<file path="config.mk">
export PLATFORM = asap7
export DESIGN_NAME = fwd_scoreboard
export DESIGN_NICKNAME = d
export VERILOG_FILES = /design/src/rtl/fwd_pkg.sv /design/src/rtl/fwd_sel_prio.sv /design/src/rtl/fwd_scoreboard.sv
export SDC_FILE = /design/constraint.sdc
export NUM_CORES = 1
export LEC_CHECK = 0
export BUFFER_PORTS_ARGS = -buffer_cell BUFx2_ASAP7_75t_R
export CORE_MARGIN = 1
export CORE_UTILIZATION = 50
export CORNER = TC
export CTS_BUF_LIST = BUFx4_ASAP7_75t_R
export CTS_CLUSTER_DIAMETER = 5
export CTS_CLUSTER_SIZE = 16
export DETAILED_ROUTE_END_ITERATION = 8
export GPL_ROUTABILITY_DRIVEN = 1
export HOLD_SLACK_MARGIN = 3.0
export PLACE_DENSITY = 0.7
export SETUP_SLACK_MARGIN = 50.0
export SLEW_MARGIN = 15
export SYNTH_ARGS = -nofsm -noshare
export SYNTH_HDL_FRONTEND = slang
export SYNTH_SLANG_ARGS = --single-unit
</file>
<file path="constraint.sdc">
# times in ps, capacitances in fF
create_clock -name clk -period 660 [get_ports clk]
set_input_delay 198 -clock clk [delete_from_list [all_inputs] [get_ports clk]]
set_output_delay 198 -clock clk [all_outputs]
set_load 5 [all_outputs]
</file>
<file path="src/rtl/fwd_pkg.sv">
// Shared constants for the hazard/forwarding block: default sizing and the
// forward-select encoding (0 = register file, k+1 = stage k).
package fwd_pkg;

  localparam int NREGS_DEF   = 32;
  localparam int MAXLAT_DEF  = 4;
  localparam int NSTAGES_DEF = 2;

  localparam int FWD_RF   = 0;
  localparam int FWD_STG0 = 1;
  localparam int FWD_STG1 = 2;

  function automatic int fwd_stage_code(input int k);
    return FWD_STG0 + k;
  endfunction

endpackage

</file>
<file path="src/rtl/fwd_sel_prio.sv">
// Combinational priority matcher of one EX source index against the stage
// destinations; the youngest matching stage (lowest index) wins.
module fwd_sel_prio
  import fwd_pkg::*;
#(
  parameter int RW      = 5,
  parameter int NSTAGES = NSTAGES_DEF,
  parameter int SW      = $clog2(NSTAGES + 1)
) (
  input  logic [RW-1:0]         src_rd,
  input  logic [NSTAGES-1:0]    stg_regwrite,
  input  logic [NSTAGES*RW-1:0] stg_rd,
  output logic [SW-1:0]         sel
);

  always_comb begin
    sel = SW'(FWD_RF);
    if (src_rd != '0) begin
      // Walk oldest to youngest so a younger match overwrites an older one.
      for (int k = NSTAGES - 1; k >= 0; k--) begin
        if (stg_regwrite[k] && (stg_rd[k*RW +: RW] == src_rd)) begin
          sel = SW'(fwd_stage_code(k));
        end
      end
    end
  end

endmodule

</file>
<file path="src/rtl/fwd_scoreboard.sv">
// Per-register latency scoreboard that stalls ID on multi-cycle producers,
// plus per-source operand forwarding select and a saturating stall counter.
module fwd_scoreboard
  import fwd_pkg::*;
#(
  parameter int NREGS   = NREGS_DEF,
  parameter int RW      = $clog2(NREGS),
  parameter int NSRC    = 2,
  parameter int NSTAGES = NSTAGES_DEF,
  parameter int MAXLAT  = MAXLAT_DEF,
  parameter int LW      = $clog2(MAXLAT + 1),
  parameter int SW      = $clog2(NSTAGES + 1)
) (
  input  logic                  clk,
  input  logic                  rst_n,
  input  logic [NSRC-1:0]       id_src_valid,
  input  logic [NSRC*RW-1:0]    id_src_rd,
  input  logic                  iss_valid,
  input  logic                  iss_regwrite,
  input  logic [RW-1:0]         iss_rd,
  input  logic [LW-1:0]         iss_lat,
  input  logic                  wb_valid,
  input  logic [RW-1:0]         wb_rd,
  input  logic [NSRC*RW-1:0]    ex_src_rd,
  input  logic [NSTAGES-1:0]    stg_regwrite,
  input  logic [NSTAGES*RW-1:0] stg_rd,
  output logic                  stall,
  output logic [NSRC*SW-1:0]    fwd_sel,
  output logic [15:0]           stall_cnt
);

  localparam logic [LW-1:0] MAXLAT_W = LW'(MAXLAT);

  logic [NREGS-1:0] busy;
  logic [LW-1:0]    cnt [NREGS];
  logic             stall_raw;
  logic             fire;
  logic [LW-1:0]    lat_clamped;
  logic [NSRC*SW-1:0] sel_raw;

  always_comb begin
    stall_raw = 1'b0;
    for (int i = 0; i < NSRC; i++) begin
      if (id_src_valid[i] && (id_src_rd[i*RW +: RW] != '0) &&
          busy[id_src_rd[i*RW +: RW]] && (cnt[id_src_rd[i*RW +: RW]] != '0)) begin
        stall_raw = 1'b1;
      end
    end
  end

  // Outputs are forced quiet while reset is held.
  assign stall       = rst_n & stall_raw;
  assign fwd_sel     = rst_n ? sel_raw : '0;
  assign fire        = iss_valid && iss_regwrite && (iss_rd != '0) && !stall;
  assign lat_clamped = (iss_lat > MAXLAT_W) ? MAXLAT_W : iss_lat;

  always_ff @(posedge clk) begin
    if (!rst_n) begin
      busy      <= '0;
      stall_cnt <= 16'd0;
      for (int r = 0; r < NREGS; r++) begin
        cnt[r] <= '0;
      end
    end else begin
      for (int r = 1; r < NREGS; r++) begin
        if (fire && (iss_rd == RW'(r))) begin
          busy[r] <= 1'b1;
          cnt[r]  <= lat_clamped;
        end else begin
          if (wb_valid && (wb_rd == RW'(r))) begin
            busy[r] <= 1'b0;
          end
          if (busy[r] && (cnt[r] != '0)) begin
            cnt[r] <= cnt[r] - LW'(1);
          end
        end
      end
      if (stall && (stall_cnt != 16'hFFFF)) begin
        stall_cnt <= stall_cnt + 16'd1;
      end
    end
  end

  for (genvar i = 0; i < NSRC; i++) begin : g_src
    fwd_sel_prio #(
      .RW      (RW),
      .NSTAGES (NSTAGES),
      .SW      (SW)
    ) u_prio (
      .src_rd       (ex_src_rd[i*RW +: RW]),
      .stg_regwrite (stg_regwrite),
      .stg_rd       (stg_rd),
      .sel          (sel_raw[i*SW +: SW])
    );
  end

endmodule

</file>
[Yosys cells after proc, flatten, opt, wreduce, memory -nomap -nowiden]
Memory sizes are Yosys's and may differ from the RTL's.
Cells that the tools add are included.
Word-level totals
  word-level logic and storage cells: 731
  input bits: 52
  memories: 1
  memory bits (writable): 96
  flip-flop bits (word level): 47
  output and inout bits: 21
Operators by class
  muxes and demuxes: 356
  bitwise gates (word level): 63
  reductions and logical operators: 177
  equality and inequality tests: 67
  $lt $le $gt $ge: 3
  add/subtract/negate cells: 32
Memory list
  cnt: words 32, bits a word 3, rd ports 33, clocked after Yosys merged registers in 0, write ports 32, line fwd_scoreboard.sv:35  | logic [LW-1:0] cnt [NREGS];
Operator list (count)
  1-bit 2-to-1 mux: 284
  3-bit 2-to-1 mux: 63
  5-bit == test (second input constant): 32
  1-bit logical AND: 107
  3-bit nonzero test: 33
  3-bit by 1-bit subtractor with 3-bit output (second input constant): 31
  5-bit by 4-bit == test with 1-bit output (second input constant): 16
  1-bit OR: 62
  2-bit nonzero test: 31
  5-bit by 3-bit == test with 1-bit output (second input constant): 8
  5-bit nonzero test: 5
  5-bit by 2-bit == test with 1-bit output (second input constant): 4
  5-bit == test: 4
  16-bit by 1-bit adder with 16-bit output (second input constant): 1
  16-bit != test (second input constant): 1
  5-bit by 6-bit less-than comparator with 1-bit output (second input constant): 2
  2-bit 2-to-1 mux: 6
  1-bit binary-select mux with 5-bit select: 2
  5-bit by 1-bit == test with 1-bit output (second input constant): 2
  4-bit 2-to-1 mux: 1
  3-bit > comparator (second input constant): 1
  1-bit bitwise AND: 1
  1-bit logical NOT: 1

[Logic depth before layout (Yosys ltp)]
Gate-level depths: netlist of the first run.
  depth in word-level cells: 15
  depth in mapped cells: 13
  gate-level depth less buffers: 9

[Cells and area by module]
Synthesis of the first run repeated with hierarchy kept, for this count alone.
Unflattened totals
  cells, all modules: 1240
  area total of the unflattened synthesis: 144.386 µm²
Modules (own cells, without submodules)
  fwd_scoreboard: cells an instance 1208, times used 1, seq. area each 40.824 µm², area an instance 139.487 µm²
  fwd_sel_prio: cells an instance 16, times used 2, seq. area each 0.000 µm², area an instance 2.449 µm²

[Worst setup path after synthesis of the first run]
No wires, ideal clock.
  path type: in2out
  start point: input port id_src_rd[5]
  end point: output port stall
  data arrival time: 431.7 ps
  required time: 462.0 ps
  path slack: 30.3 ps
  stages: 9
  buffers on the path: 2
  path through: BUFx6f INVx3 BUFx6f OA211x2 OR5x1 AND4x1 OA211x2 OAI21x1 AOI21x1
On the way
  cells in the longest elaborated chain, start to end: 6
  elaborated cells on any way between the ends: 10
  classes of those cells: mux (3); bitwise (1); reduce/logical (5); memory (1)
RTL lines
  start: declaration: line fwd_scoreboard.sv:17  | input logic [NSRC*RW-1:0] id_src_rd,
  parallel branches: the longest is 3 deep, another holds memory read 32 x 3 bit
  1-bit logical AND (*): line fwd_scoreboard.sv:45  | busy[id_src_rd[i*RW +: RW]] && (cnt[id_src_rd[i*RW +: RW]] != '0)) begin
  1-bit 2-to-1 mux (*): line fwd_scoreboard.sv:44  | if (id_src_valid[i] && (id_src_rd[i*RW +: RW] != '0) &&
  1-bit bitwise AND (*): line fwd_scoreboard.sv:52  | assign stall = rst_n & stall_raw;
  end: declaration: line fwd_scoreboard.sv:27  | output logic stall,
Mark *: on every way between the ends. The select of a mux whose other input is x is not followed.

[Worst setup path after layout of the first run]
  start point: input port id_src_rd[6]
  end point: output port stall
The elaborated chain is that of the path after synthesis.

==> run_results.csv, run 1 <==
group,metric,value,unit
run_status,status,"finished, violations left",
run_status,failed_checks,"negative setup slack",
logic_synthesis,async_flop_share,0,
logic_synthesis,avgSynthCellArea,0.117,um^2
timing,setup_viol,1,
worst_setup_path,critPathBufInv,4,
cts,cts.hold.buffers_added,0,
worst_setup_path,r2r-start,"cnt[1][0]",
die,die_w,19.1,um
drt,wl,3620,um
logic_synthesis,synth-seq-cells,140,
power_and_ir_drop,pwr_density_cell,3200,mW/mm^2
timing,fin_crit_sh,1.00,
drt,drt.antenna.violating_nets,0,
logic_synthesis,syn-instance-count,1253,
global_routing,m2_usage,0.289,
hold_path,hold_path_depth,1,
die,die_area,365,um^2
worst_setup_path,cp_max_fo,5,
hold_path,min-delay-start,"cnt[29][2]",
placed_design,place_congestion,0.648,
hold_path,holdPathEnd,"cnt[29][2]",
worst_setup_path,worst_setup_path_end_kind,"output pin",
logic_synthesis,syn_area,147,um^2
cts,htree_levels,4,
final_layout,drive_gt1_frac,0.346,
logic_synthesis,syn_nets,1305,
global_routing,grt_max_degree,119,
logic_synthesis,synthTopCellsByArea,"DFFHQNx1 28%, AND3x1 9.1%, OA21x2 7.3%",
die,rows,63,
placed_design,numPortBuffers,72,
worst_setup_path,crit_path_top_delay_cell,"OR4x1",
worst_setup_path,cp.depth,11,
logic_synthesis,ys_types,37,
logic_synthesis,yosysTopAreaCellShare,0.279,
die,core,290,um^2
worst_setup_path,start_kind,"primary input",
logic_synthesis,synth-seq-area-share,0.279,
cts,clkTransAtPathRegs,26,ps
power_and_ir_drop,power.leakage,157,nW
worst_setup_path,path_delay_family,"simple AND/OR/NAND/NOR gates",
cts,cts-buffers-inserted,17,
power_and_ir_drop,vdd_drop_max,1510,uV
worst_setup_path,critPathKind,"primary input to output pin",
placed_design,place_hpwl,2600,um
global_routing,grt_pass1_wl,5480,um
final_layout,antenna_cells,0,
global_routing,globalRoutem3Util,0.232,
run,cap_violations,0,
drt,first_pass_iters,4,
drt,wirelength_m2,1360,um
logic_synthesis,ys_warn_count,1,
timing,tightest_slew,192,ps
worst_setup_path,cp_cell_sequence,"BUFx12f -> BUFx12f -> BUFx6f -> AND4x1 -> AOI211x1 -> OR4x1 -> AND4x1 -> OA211x2 -> OAI21x1 -> AOI21x1 -> BUFx3",
placed_design,placedCellCount,1409,
die,start_util,0.505,
cts,cts_tree,"done",
global_routing,grt_util_all_layers,0.119,
timing,finalHoldViolations,0,
power_and_ir_drop,comb_power_share,0.171,
timing,drv_slew,0,
final_layout,final_cells,1454,
worst_setup_path,cp.required,462,ps
logic_synthesis,yosysTopAreaCell,"DFFHQNx1",
drt,wire_per_inst,2.49,um
global_routing,m4_usage,0.0344,
drt,num_vias,11800,
worst_setup_path,r2r-end,"cnt[29][1]",
drt,via_per_inst,8.14,
worst_setup_path,slowest_delay,40,ps
cts,clk_latency,80,ps
timing,fin_skew,6.86,ps
global_routing,overflow,0,
timing,whs,56.2,ps
die,pin_count,73,
cts,clockBufferDepth,2,
power_and_ir_drop,internal_power,0.000347,W
global_routing,grt.busiest_layer,"M2",
drt,route.m3.wl,1720,um
global_routing,grt_pass1_vias,10400,
drt,wl_m4,477,um
timing,setup_ws,-2.50,ps
timing,fin_crit,662,ps
power_and_ir_drop,clkPwrFrac,0.334,
worst_setup_path,reg2reg_depth,11,
drt,drc,0,
timing,rsz0062_at_grt,"yes",
power_and_ir_drop,power.share.sequential,0.495,
worst_setup_path,crit_arrival,465,ps
drt,dr.first_iter.drc_count,379,
timing,relSlewSlack,0.399,
power_and_ir_drop,p_sw_frac,0.319,
hold_path,hp-class,"flip-flop to flip-flop",
timing,max_freq,1510,MHz
cts,cts_sinks,140,
worst_setup_path,rrSetupSlack,148,ps
final_layout,layout.nets,1367,
die,fp.dieH,19.1,um
final_layout,syn_to_final_growth,8.61,%
power_and_ir_drop,p_sw,0.000162,W
logic_synthesis,synth_ff_type,"DFFHQNx1",
cts,root_buffer,"BUFx4",
synthesized netlist by cell type, types with 3 or more instances:
| library cell | n |
|---|---|
| BUFx2 | 69 |
| OAI21x1 | 8 |
| AO21x1 | 111 |
| OAI22x1 | 3 |
| AND2x2 | 37 |
| AO21x2 | 6 |
| OR5x1 | 9 |
| OA211x2 | 83 |
| OR2x2 | 12 |
| AO31x2 | 3 |
| OR3x1 | 49 |
| BUFx3 | 6 |
| AND4x1 | 39 |
| XOR2x2 | 9 |
| BUFx6f | 7 |
| AO221x1 | 5 |
| INVx1 | 131 |
| AND5x1 | 5 |
| OA21x2 | 105 |
| NAND2x1 | 84 |
| NOR3x1 | 5 |
| OR4x1 | 15 |
| XNOR2x2 | 40 |
| AOI211x1 | 20 |
| AND3x1 | 152 |
| AOI21x1 | 42 |
| DFFHQNx1 | 140 |
| NAND3x1 | 7 |
| AOI221x1 | 4 |
| NOR2x1 | 38 |
worst reg2reg max path, stage delays in order, from the launching register on:
cell      delay (ps)
DFFHQNx1          77
AND3x1            32
AND2x2            24
AO21x1            21
OA211x2           30
OR5x1             50
BUFx3             22
OAI22x1           17
AOI221x1          37
BUFx24            50
NAND2x1          114
AO21x1            27
power groups by stage:
stage,Combinational [W],Sequential (W),Clock [W]
3_5_place_dp,0.0000825,0.000263,0
3_3_place_gp,0.0000822,0.000263,0
2_1_floorplan,0.0000646,0.000263,0
5_1_grt,0.0000901,0.000252,0.000178
4_1_cts,0.0000863,0.000252,0.000171
6_report,0.0000869,0.000252,0.000170
flip-flops by register name, indices dropped and copies added, names as in the netlist:
| register | cells |
|---|---|
| cnt | 93 |
| busy | 31 |
| stall_cnt | 16 |
cell type report:
| cell class | count | area (um^2) |
|---|---|---|
| inverters | 134 | 5.99 |
| fillers | 1571 | 131 |
| clock inverters | 15 | 1.65 |
| multi-input cells | 897 | 93.3 |
| well taps | 126 | 3.67 |
| clock buffers | 17 | 1.74 |
| repair buffers | 125 | 12.0 |
| flip-flops and latches | 140 | 40.8 |
routing by layer:
layer | up-vias | share of wire
M7 | - | 0
M4 | 64 | 0.13
M1 | 4571 | -
M6 | 0 | 0
M3 | 814 | 0.48
M5 | 0 | 0.017
M2 | 6393 | 0.38
metrics by stage:
step                      utilization  worst slack [ps]  setup TNS, ps  cell area (um^2)  power (W)
final                           0.548             -2.50          -2.50               159   0.000509
after global routing            0.548             -6.05          -6.05               159   0.000521
after CTS                       0.548              2.34              0               159   0.000510
after detailed placement        0.530             -15.2          -15.2               154   0.000346
after global placement          0.530             -14.9          -14.9               154   0.000346
after floorplan                     -              40.8              0               147   0.000328
worst max path at each step:
stage | from | end | slack, ps
2_1_floorplan | id_src_rd[5] | stall | 41
3_3_place_gp | id_src_rd[5] | stall | -15
3_5_place_dp | id_src_rd[5] | stall | -15
4_1_cts | id_src_rd[6] | stall | 2
5_1_grt | id_src_rd[6] | stall | -6
6_report | id_src_rd[6] | stall | -2
placed cells by master (no fill, tap or decap), drive strengths merged, types with 2 or more instances in the layout:
master  instances
NOR3            5
AOI221          4
AOI211         20
AOI22           2
OR4            15
XOR2            9
AND3          152
NAND3           7
AND4           39
DFFHQN        140
AO31            3
OAI21           8
OA21          105
AO21          117
NAND2          84
OAI22           3
AND5            5
AND2           37
OR3            49
OA211          83
OR2            12
XNOR2          40
AO221           5
BUF           142
NOR2           38
OR5             9
INV           148
AOI21          42
what timing repair did:
action                                  4_1_cts  5_1_grt
endpoints found under the setup margin        1        1
cloned                                        2        0
setup buffers                                11        0
pin swaps                                     7        6
resized for setup                            21        0
cell families after synthesis:
group,synth area share
AOI/OAI and AO/OA,0.299
xor gates and xnor gates,0.0536
buffers and inverters,0.0853
DFF,0.279
and+or+nand+nor,0.284
(Power assumes the default switching activity.)
==> run 2: changes to the inputs <==
ABC_CLOCK_PERIOD_IN_PS = 660   (was default)
CORE_ASPECT_RATIO = 0.9   (was default)
CORE_UTILIZATION = 54   (was 50)
PLACE_DENSITY = 0.74   (was 0.7)
==> run_results.csv, run 2 (same netlist as run 1, synthesis figures left out) <==
group,metric,value,unit
die,fp.dieH,17.6,um
timing,max_freq,1550,MHz
timing,finalHoldViolations,0,
timing,setup_ws,15.5,ps
placed_design,placedCellCount,1402,
cts,cts.hold.buffers_added,0,
die,die_w,19.4,um
drt,drt.antenna.violating_nets,0,
drt,first_pass_iters,4,
final_layout,largest_register,"cnt",
die,core,267,um^2
worst_setup_path,r2r-start,"cnt[1][0]",
hold_path,holdPathEnd,"cnt[29][2]",
worst_setup_path,cp_max_fo,7,
timing,fin_crit_sh,0.977,
timing,relSlewSlack,0.383,
run,cap_violations,0,
final_layout,syn_to_final_growth,9.45,%
placed_design,place_hpwl,2680,um
global_routing,overflow,0,
placed_design,placed_area,153,um^2
power_and_ir_drop,vdd_drop_max,1100,uV
final_layout,antenna_cells,0,
hold_path,hold_path_depth,1,
final_layout,drive_gt1_frac,0.349,
die,pin_count,73,
timing,setup_viol,0,
worst_setup_path,r2r-end,"cnt[23][2]",
final_layout,multi_input_area,93.3,um^2
global_routing,grt_pass1_wl,5600,um
worst_setup_path,cp.required,462,ps
placed_design,numPortBuffers,72,
timing,tightest_slew,197,ps
placed_design,place_congestion,0.631,
final_layout,layout.nets,1372,
drt,wire_per_inst,2.55,um
worst_setup_path,critPathKind,"primary input to output pin",
cts,htree_levels,4,
power_and_ir_drop,power.leakage,158,nW
final_layout,nFillCells,1454,
power_and_ir_drop,pwr_density_cell,3240,mW/mm^2
worst_setup_path,reg2reg_depth,11,
drt,num_vias,12300,
cts,clkTransAtPathRegs,26,ps
cts,clockBufferDepth,2,
timing,fin_skew,7.37,ps
timing,drv_slew,0,
cts,cts-buffers-inserted,17,
drt,drc,0,
worst_setup_path,start_kind,"primary input",
cts,clk_latency,80,ps
die,die_area,341,um^2
timing,rsz0062_at_grt,"yes",
final_layout,seqCellArea,40.8,um^2
final_layout,top_regs,"cnt x93, busy x31, stall_cnt x16",
final_layout,design_area,160,um^2
cts,cts_sinks,140,
drt,dr.first_iter.drc_count,389,
worst_setup_path,worst_setup_path_end_kind,"output pin",
drt,wl,3690,um
final_layout,final_cells,1447,
final_layout,layout_common_cells,"152 x AND3x1, 140 x DFFHQNx1, 129 x INVx1, 111 x AO21x1, 105 x OA21x2",
die,start_util,0.549,
run_status,status,"finished, final reports clean",
global_routing,grt_max_degree,119,
cts,root_buffer,"BUFx4",
hold_path,hp-class,"flip-flop to flip-flop",
timing,whs,56.2,ps
worst_setup_path,crit_arrival,447,ps
final_layout,largest_reg_flops,93,
worst_setup_path,rrSetupSlack,183,ps
hold_path,min-delay-start,"cnt[29][2]",
global_routing,grt_util_all_layers,0.131,
final_layout,final_common_cell,"AND3x1",
drt,via_per_inst,8.49,
die,rows,57,
placed_design,dp_slack,-4.81,ps
global_routing,grt_pass1_vias,10500,
timing,fin_crit,645,ps
cts,cts_tree,"done",
power_and_ir_drop,total_power,0.000520,W
## run 2: metal layers
layer	part of all wire	GRT usage	wire, um	vias to the layer above
M1	-	-	-	4581
M2	0.37	0.326	1360	6613
M3	0.47	0.257	1750	1008
M4	0.14	0.0344	514	82
M5	0.017	0.0229	63	0
M6	0	0	0	0
M7	0	0	0	-
## run 2: power breakdown
part	switching, W	internal, W	leakage [nW]
Combinational	0.0000502	0.0000377	123
Sequential	0.00000149	0.000251	30.6
Clock	0.000116	0.0000632	4.10
## run 2: critical path, cell delays in order
cell	delay, ps
BUFx12f	14
BUFx6f	19
NAND2x1	8
OA211x2	36
OR5x1	46
AND4x1	18
OA211x2	38
OAI21x1	20
AOI21x1	15
BUFx3	29
## run 2: layout make-up
type	instances	area share
Clock buffer	18	0.0115
Clock inverter	14	0.0158
Inverter	134	0.0374
Multi-Input combinational cell	897	0.582
Sequential cell	140	0.255
Tap cell	114	0.0207
Timing Repair Buffer	130	0.0784
## run 2: repair_timing
| item | 4_1_cts | 5_1_grt |
|---|---|---|
| pin swaps | 11 | 2 |
| gates resized for setup | 36 | 0 |
| gates cloned | 4 | 0 |
| setup buffers | 9 | 0 |
| endpoints found under the setup margin | 1 | 1 |
| hold endpoints to repair | 0 | 0 |
## run 2: worst max path at each step
stage	to	slack, ps	start	depth (start not counted)
final	stall	15	id_src_rd[6]	10
after global routing	stall	9	id_src_rd[5]	11
after CTS	stall	17	id_src_rd[5]	10
after detailed placement	stall	-5	id_src_rd[6]	10
after global placement	stall	-5	id_src_rd[5]	10
after floorplan	stall	41	id_src_rd[5]	9
## run 2: through the flow
| step | TNS (ps) | util |
|---|---|---|
| 2_1_floorplan | 0 | - |
| 3_3_place_gp | -5.12 | 0.575 |
| 3_5_place_dp | -4.81 | 0.575 |
| 4_1_cts | 0 | 0.601 |
| 5_1_grt | 0 | 0.601 |
| 6_report | 0 | 0.601 |
==> run 3: changes to the inputs <==
CORE_UTILIZATION = 60   (was 54)
PLACE_DENSITY = 0.81   (was 0.74)
SYNTH_HIERARCHICAL = 1   (was default)
SYNTH_MINIMUM_KEEP_SIZE = 0   (was default)
==> run_results.csv, run 3 <==
group,metric,value,unit
placed_design,place_congestion,0.624,
global_routing,grt_pass1_vias,10400,
placed_design,place_hpwl,2550,um
timing,relSlewSlack,0.0611,
logic_synthesis,yosysTopAreaCellShare,0.283,
logic_synthesis,synth_xor_area_frac,0.0558,
logic_synthesis,synthTopCellsByArea,"DFFHQNx1 28%, AND3x1 9.9%, OA21x2 7.2%",
run_status,status,"finished, final reports clean",
global_routing,grt_max_degree,94,
cts,cts-buffers-inserted,17,
logic_synthesis,ys_types,37,
global_routing,grt_pass1_wl,5320,um
cts,clockBufferDepth,2,
logic_synthesis,syn_nets,1292,
drt,wire_per_inst,2.43,um
final_layout,top_regs,"cnt x93, busy x31, stall_cnt x16",
die,start_util,0.607,
timing,max_freq,1540,MHz
logic_synthesis,synth_comb_area_leader,"simple AND/OR/NAND/NOR gates",
die,fp.dieH,16.7,um
drt,drt.antenna.violating_nets,0,
final_layout,final_common_cell,"AND3x1",
die,die_area,307,um^2
drt,wl,3480,um
logic_synthesis,synth-seq-cells,140,
final_layout,layout_common_cells,"163 x AND3x1, 140 x DFFHQNx1, 117 x INVx1, 111 x AO21x1, 102 x OA21x2",
final_layout,drive_gt1_frac,0.341,
cts,cts.hold.buffers_added,0,
drt,drc,0,
cts,cts_tree,"done",
global_routing,grt_util_all_layers,0.134,
worst_setup_path,critPathKind,"primary input to output pin",
final_layout,layout.nets,1361,
timing,fin_crit,650,ps
drt,num_vias,11800,
hold_path,hp-class,"flip-flop to flip-flop",
drt,first_pass_iters,5,
worst_setup_path,crit_path_top_delay_cell,"OR5x1",
logic_synthesis,async_flop_share,0,
timing,drv_slew,0,
placed_design,dp_slack,-19.4,ps
die,rows,54,
logic_synthesis,syn-instance-count,1240,
drt,dr.first_iter.drc_count,328,
final_layout,antenna_cells,0,
drt,via_per_inst,8.26,
run,cap_violations,0,
timing,rsz0062_at_grt,"yes",
final_layout,largest_reg_flops,93,
logic_synthesis,synth_ff_type,"DFFHQNx1",
power_and_ir_drop,vdd_drop_max,2450,uV
final_layout,largest_register,"cnt",
timing,setup_ws,10.1,ps
timing,tightest_slew,300,ps
logic_synthesis,synth.most_common_cell,"AND3x1",
logic_synthesis,synth_simple_gate_area_frac,0.298,
cts,cts_sinks,140,
cts,root_buffer,"BUFx4",
logic_synthesis,avgSynthCellArea,0.116,um^2
worst_setup_path,start_kind,"primary input",
logic_synthesis,syn_area,144,um^2
power_and_ir_drop,pwr_density_cell,3130,mW/mm^2
power_and_ir_drop,power.leakage,157,nW
die,die_w,18.4,um
worst_setup_path,cp_cell_sequence,"BUFx12f -> BUFx12f -> NAND2x1 -> OA211x2 -> OR5x1 -> AND4x1 -> OAI21x1 -> AOI221x1 -> OAI21x1 -> INVx2 -> BUFx6f",
cts,htree_levels,4,
logic_synthesis,ys_top_cells_by_count,"163 x AND3x1, 140 x DFFHQNx1, 124 x INVx1",
worst_setup_path,crit_arrival,452,ps
timing,fin_skew,7.84,ps
die,pin_count,73,
timing,setup_viol,0,
logic_synthesis,yosysTopAreaCell,"DFFHQNx1",
cts,clk_latency,79,ps
worst_setup_path,slowest_delay,47,ps
die,core,238,um^2
timing,tns,0,ps
logic_synthesis,synth-compound-area-share,0.286,
global_routing,overflow,0,
logic_synthesis,synth-seq-area-share,0.283,
final_layout,syn_to_final_growth,8.41,%
timing,whs,53.4,ps
logic_synthesis,synthAdderAreaFrac,0,
timing,fin_crit_sh,0.985,
cts,clkTransAtPathRegs,23,ps
timing,finalHoldViolations,0,
worst_setup_path,cp.required,462,ps
worst_setup_path,worst_setup_path_end_kind,"output pin",
final_layout,finish.utilization,0.658,
final_layout,design_area,157,um^2
placed_design,numPortBuffers,72,
logic_synthesis,ys_warn_count,34,
placed_design,placed_area,152,um^2
worst_setup_path,cp_max_fo,9,
[run 3: cell types whose count changed in the layout (fill, tap and decap cells not counted), sizes merged, moves of 7 or more]
cell   delta
AND4     -12
AND2     +19
BUF       -7
OA211    -10
NAND2    +11
AND3     +11
OR4       -7
[run 3: cell type report]
class	instances	area, um^2
well taps	108	3.15
repair buffers	123	11.4
clock inverters	13	0.977
clock buffers	18	1.84
flip-flops and latches	140	40.8
fillers	1315	81.2
multi-input cells	902	92.7
inverters	125	5.63
[run 3: critical path: cells and delay by family]
| family | cells | cell delay (ps) |
|---|---|---|
| AND/OR/NAND/NOR | 3 | 78 |
| AO/OA/AOI/OAI | 4 | 95 |
| buffers and inverters | 4 | 72 |
[run 3: layer usage]
metal / vias to the layer above / part of all wire / routed length [um] / GRT usage
M3: 969 / 0.47 / 1640 / 0.262
M7: - / 0 / 0 / 0
M2: 6271 / 0.35 / 1230 / 0.319
M4: 77 / 0.15 / 529 / 0.0475
M1: 4481 / - / - / -
M6: 0 / 0 / 0 / 0
M5: 0 / 0.021 / 74 / 0.0263
[run 3: power by group]
part	switching, W	internal, W
Clock	0.0000967	0.0000562
Sequential	0.00000163	0.000251
Combinational	0.0000497	0.0000344
[run 3: per-stage QoR]
| stage | total power, W | std cells |
|---|---|---|
| 3_5_place_dp | 0.000343 | 1391 |
| 5_1_grt | 0.000500 | 1429 |
| 3_3_place_gp | 0.000343 | 1391 |
| 4_1_cts | 0.000489 | 1429 |
| 2_1_floorplan | 0.000327 | 1240 |
| 6_report | 0.000490 | 1429 |
[run 3: timing repair]
item / 4_1_cts / 5_1_grt
cloned: 4 / 0
endpoints found under the setup margin: 1 / 1
resized for setup: 27 / 1
setup buffers: 3 / 0
pin swaps: 7 / 0
[run 3: cells by family (layout without fill, tap and decap cells)]
logic type | count (synthesis) | in the layout
buf+inv | 198 | 279
flops | 140 | 140
xor+xnor | 49 | 49
simple gates | 473 | 473
compound gates | 380 | 380
[run 3: worst paths after layout]
check                from    endpoint  slack, ps  cells after the start
max reg2reg    cnt[21][1]  cnt[29][1]        128                     11
max          id_src_rd[5]       stall         10                     11
min            cnt[21][2]  cnt[21][2]         53                      1
min reg2reg    cnt[21][2]  cnt[21][2]         53                      1
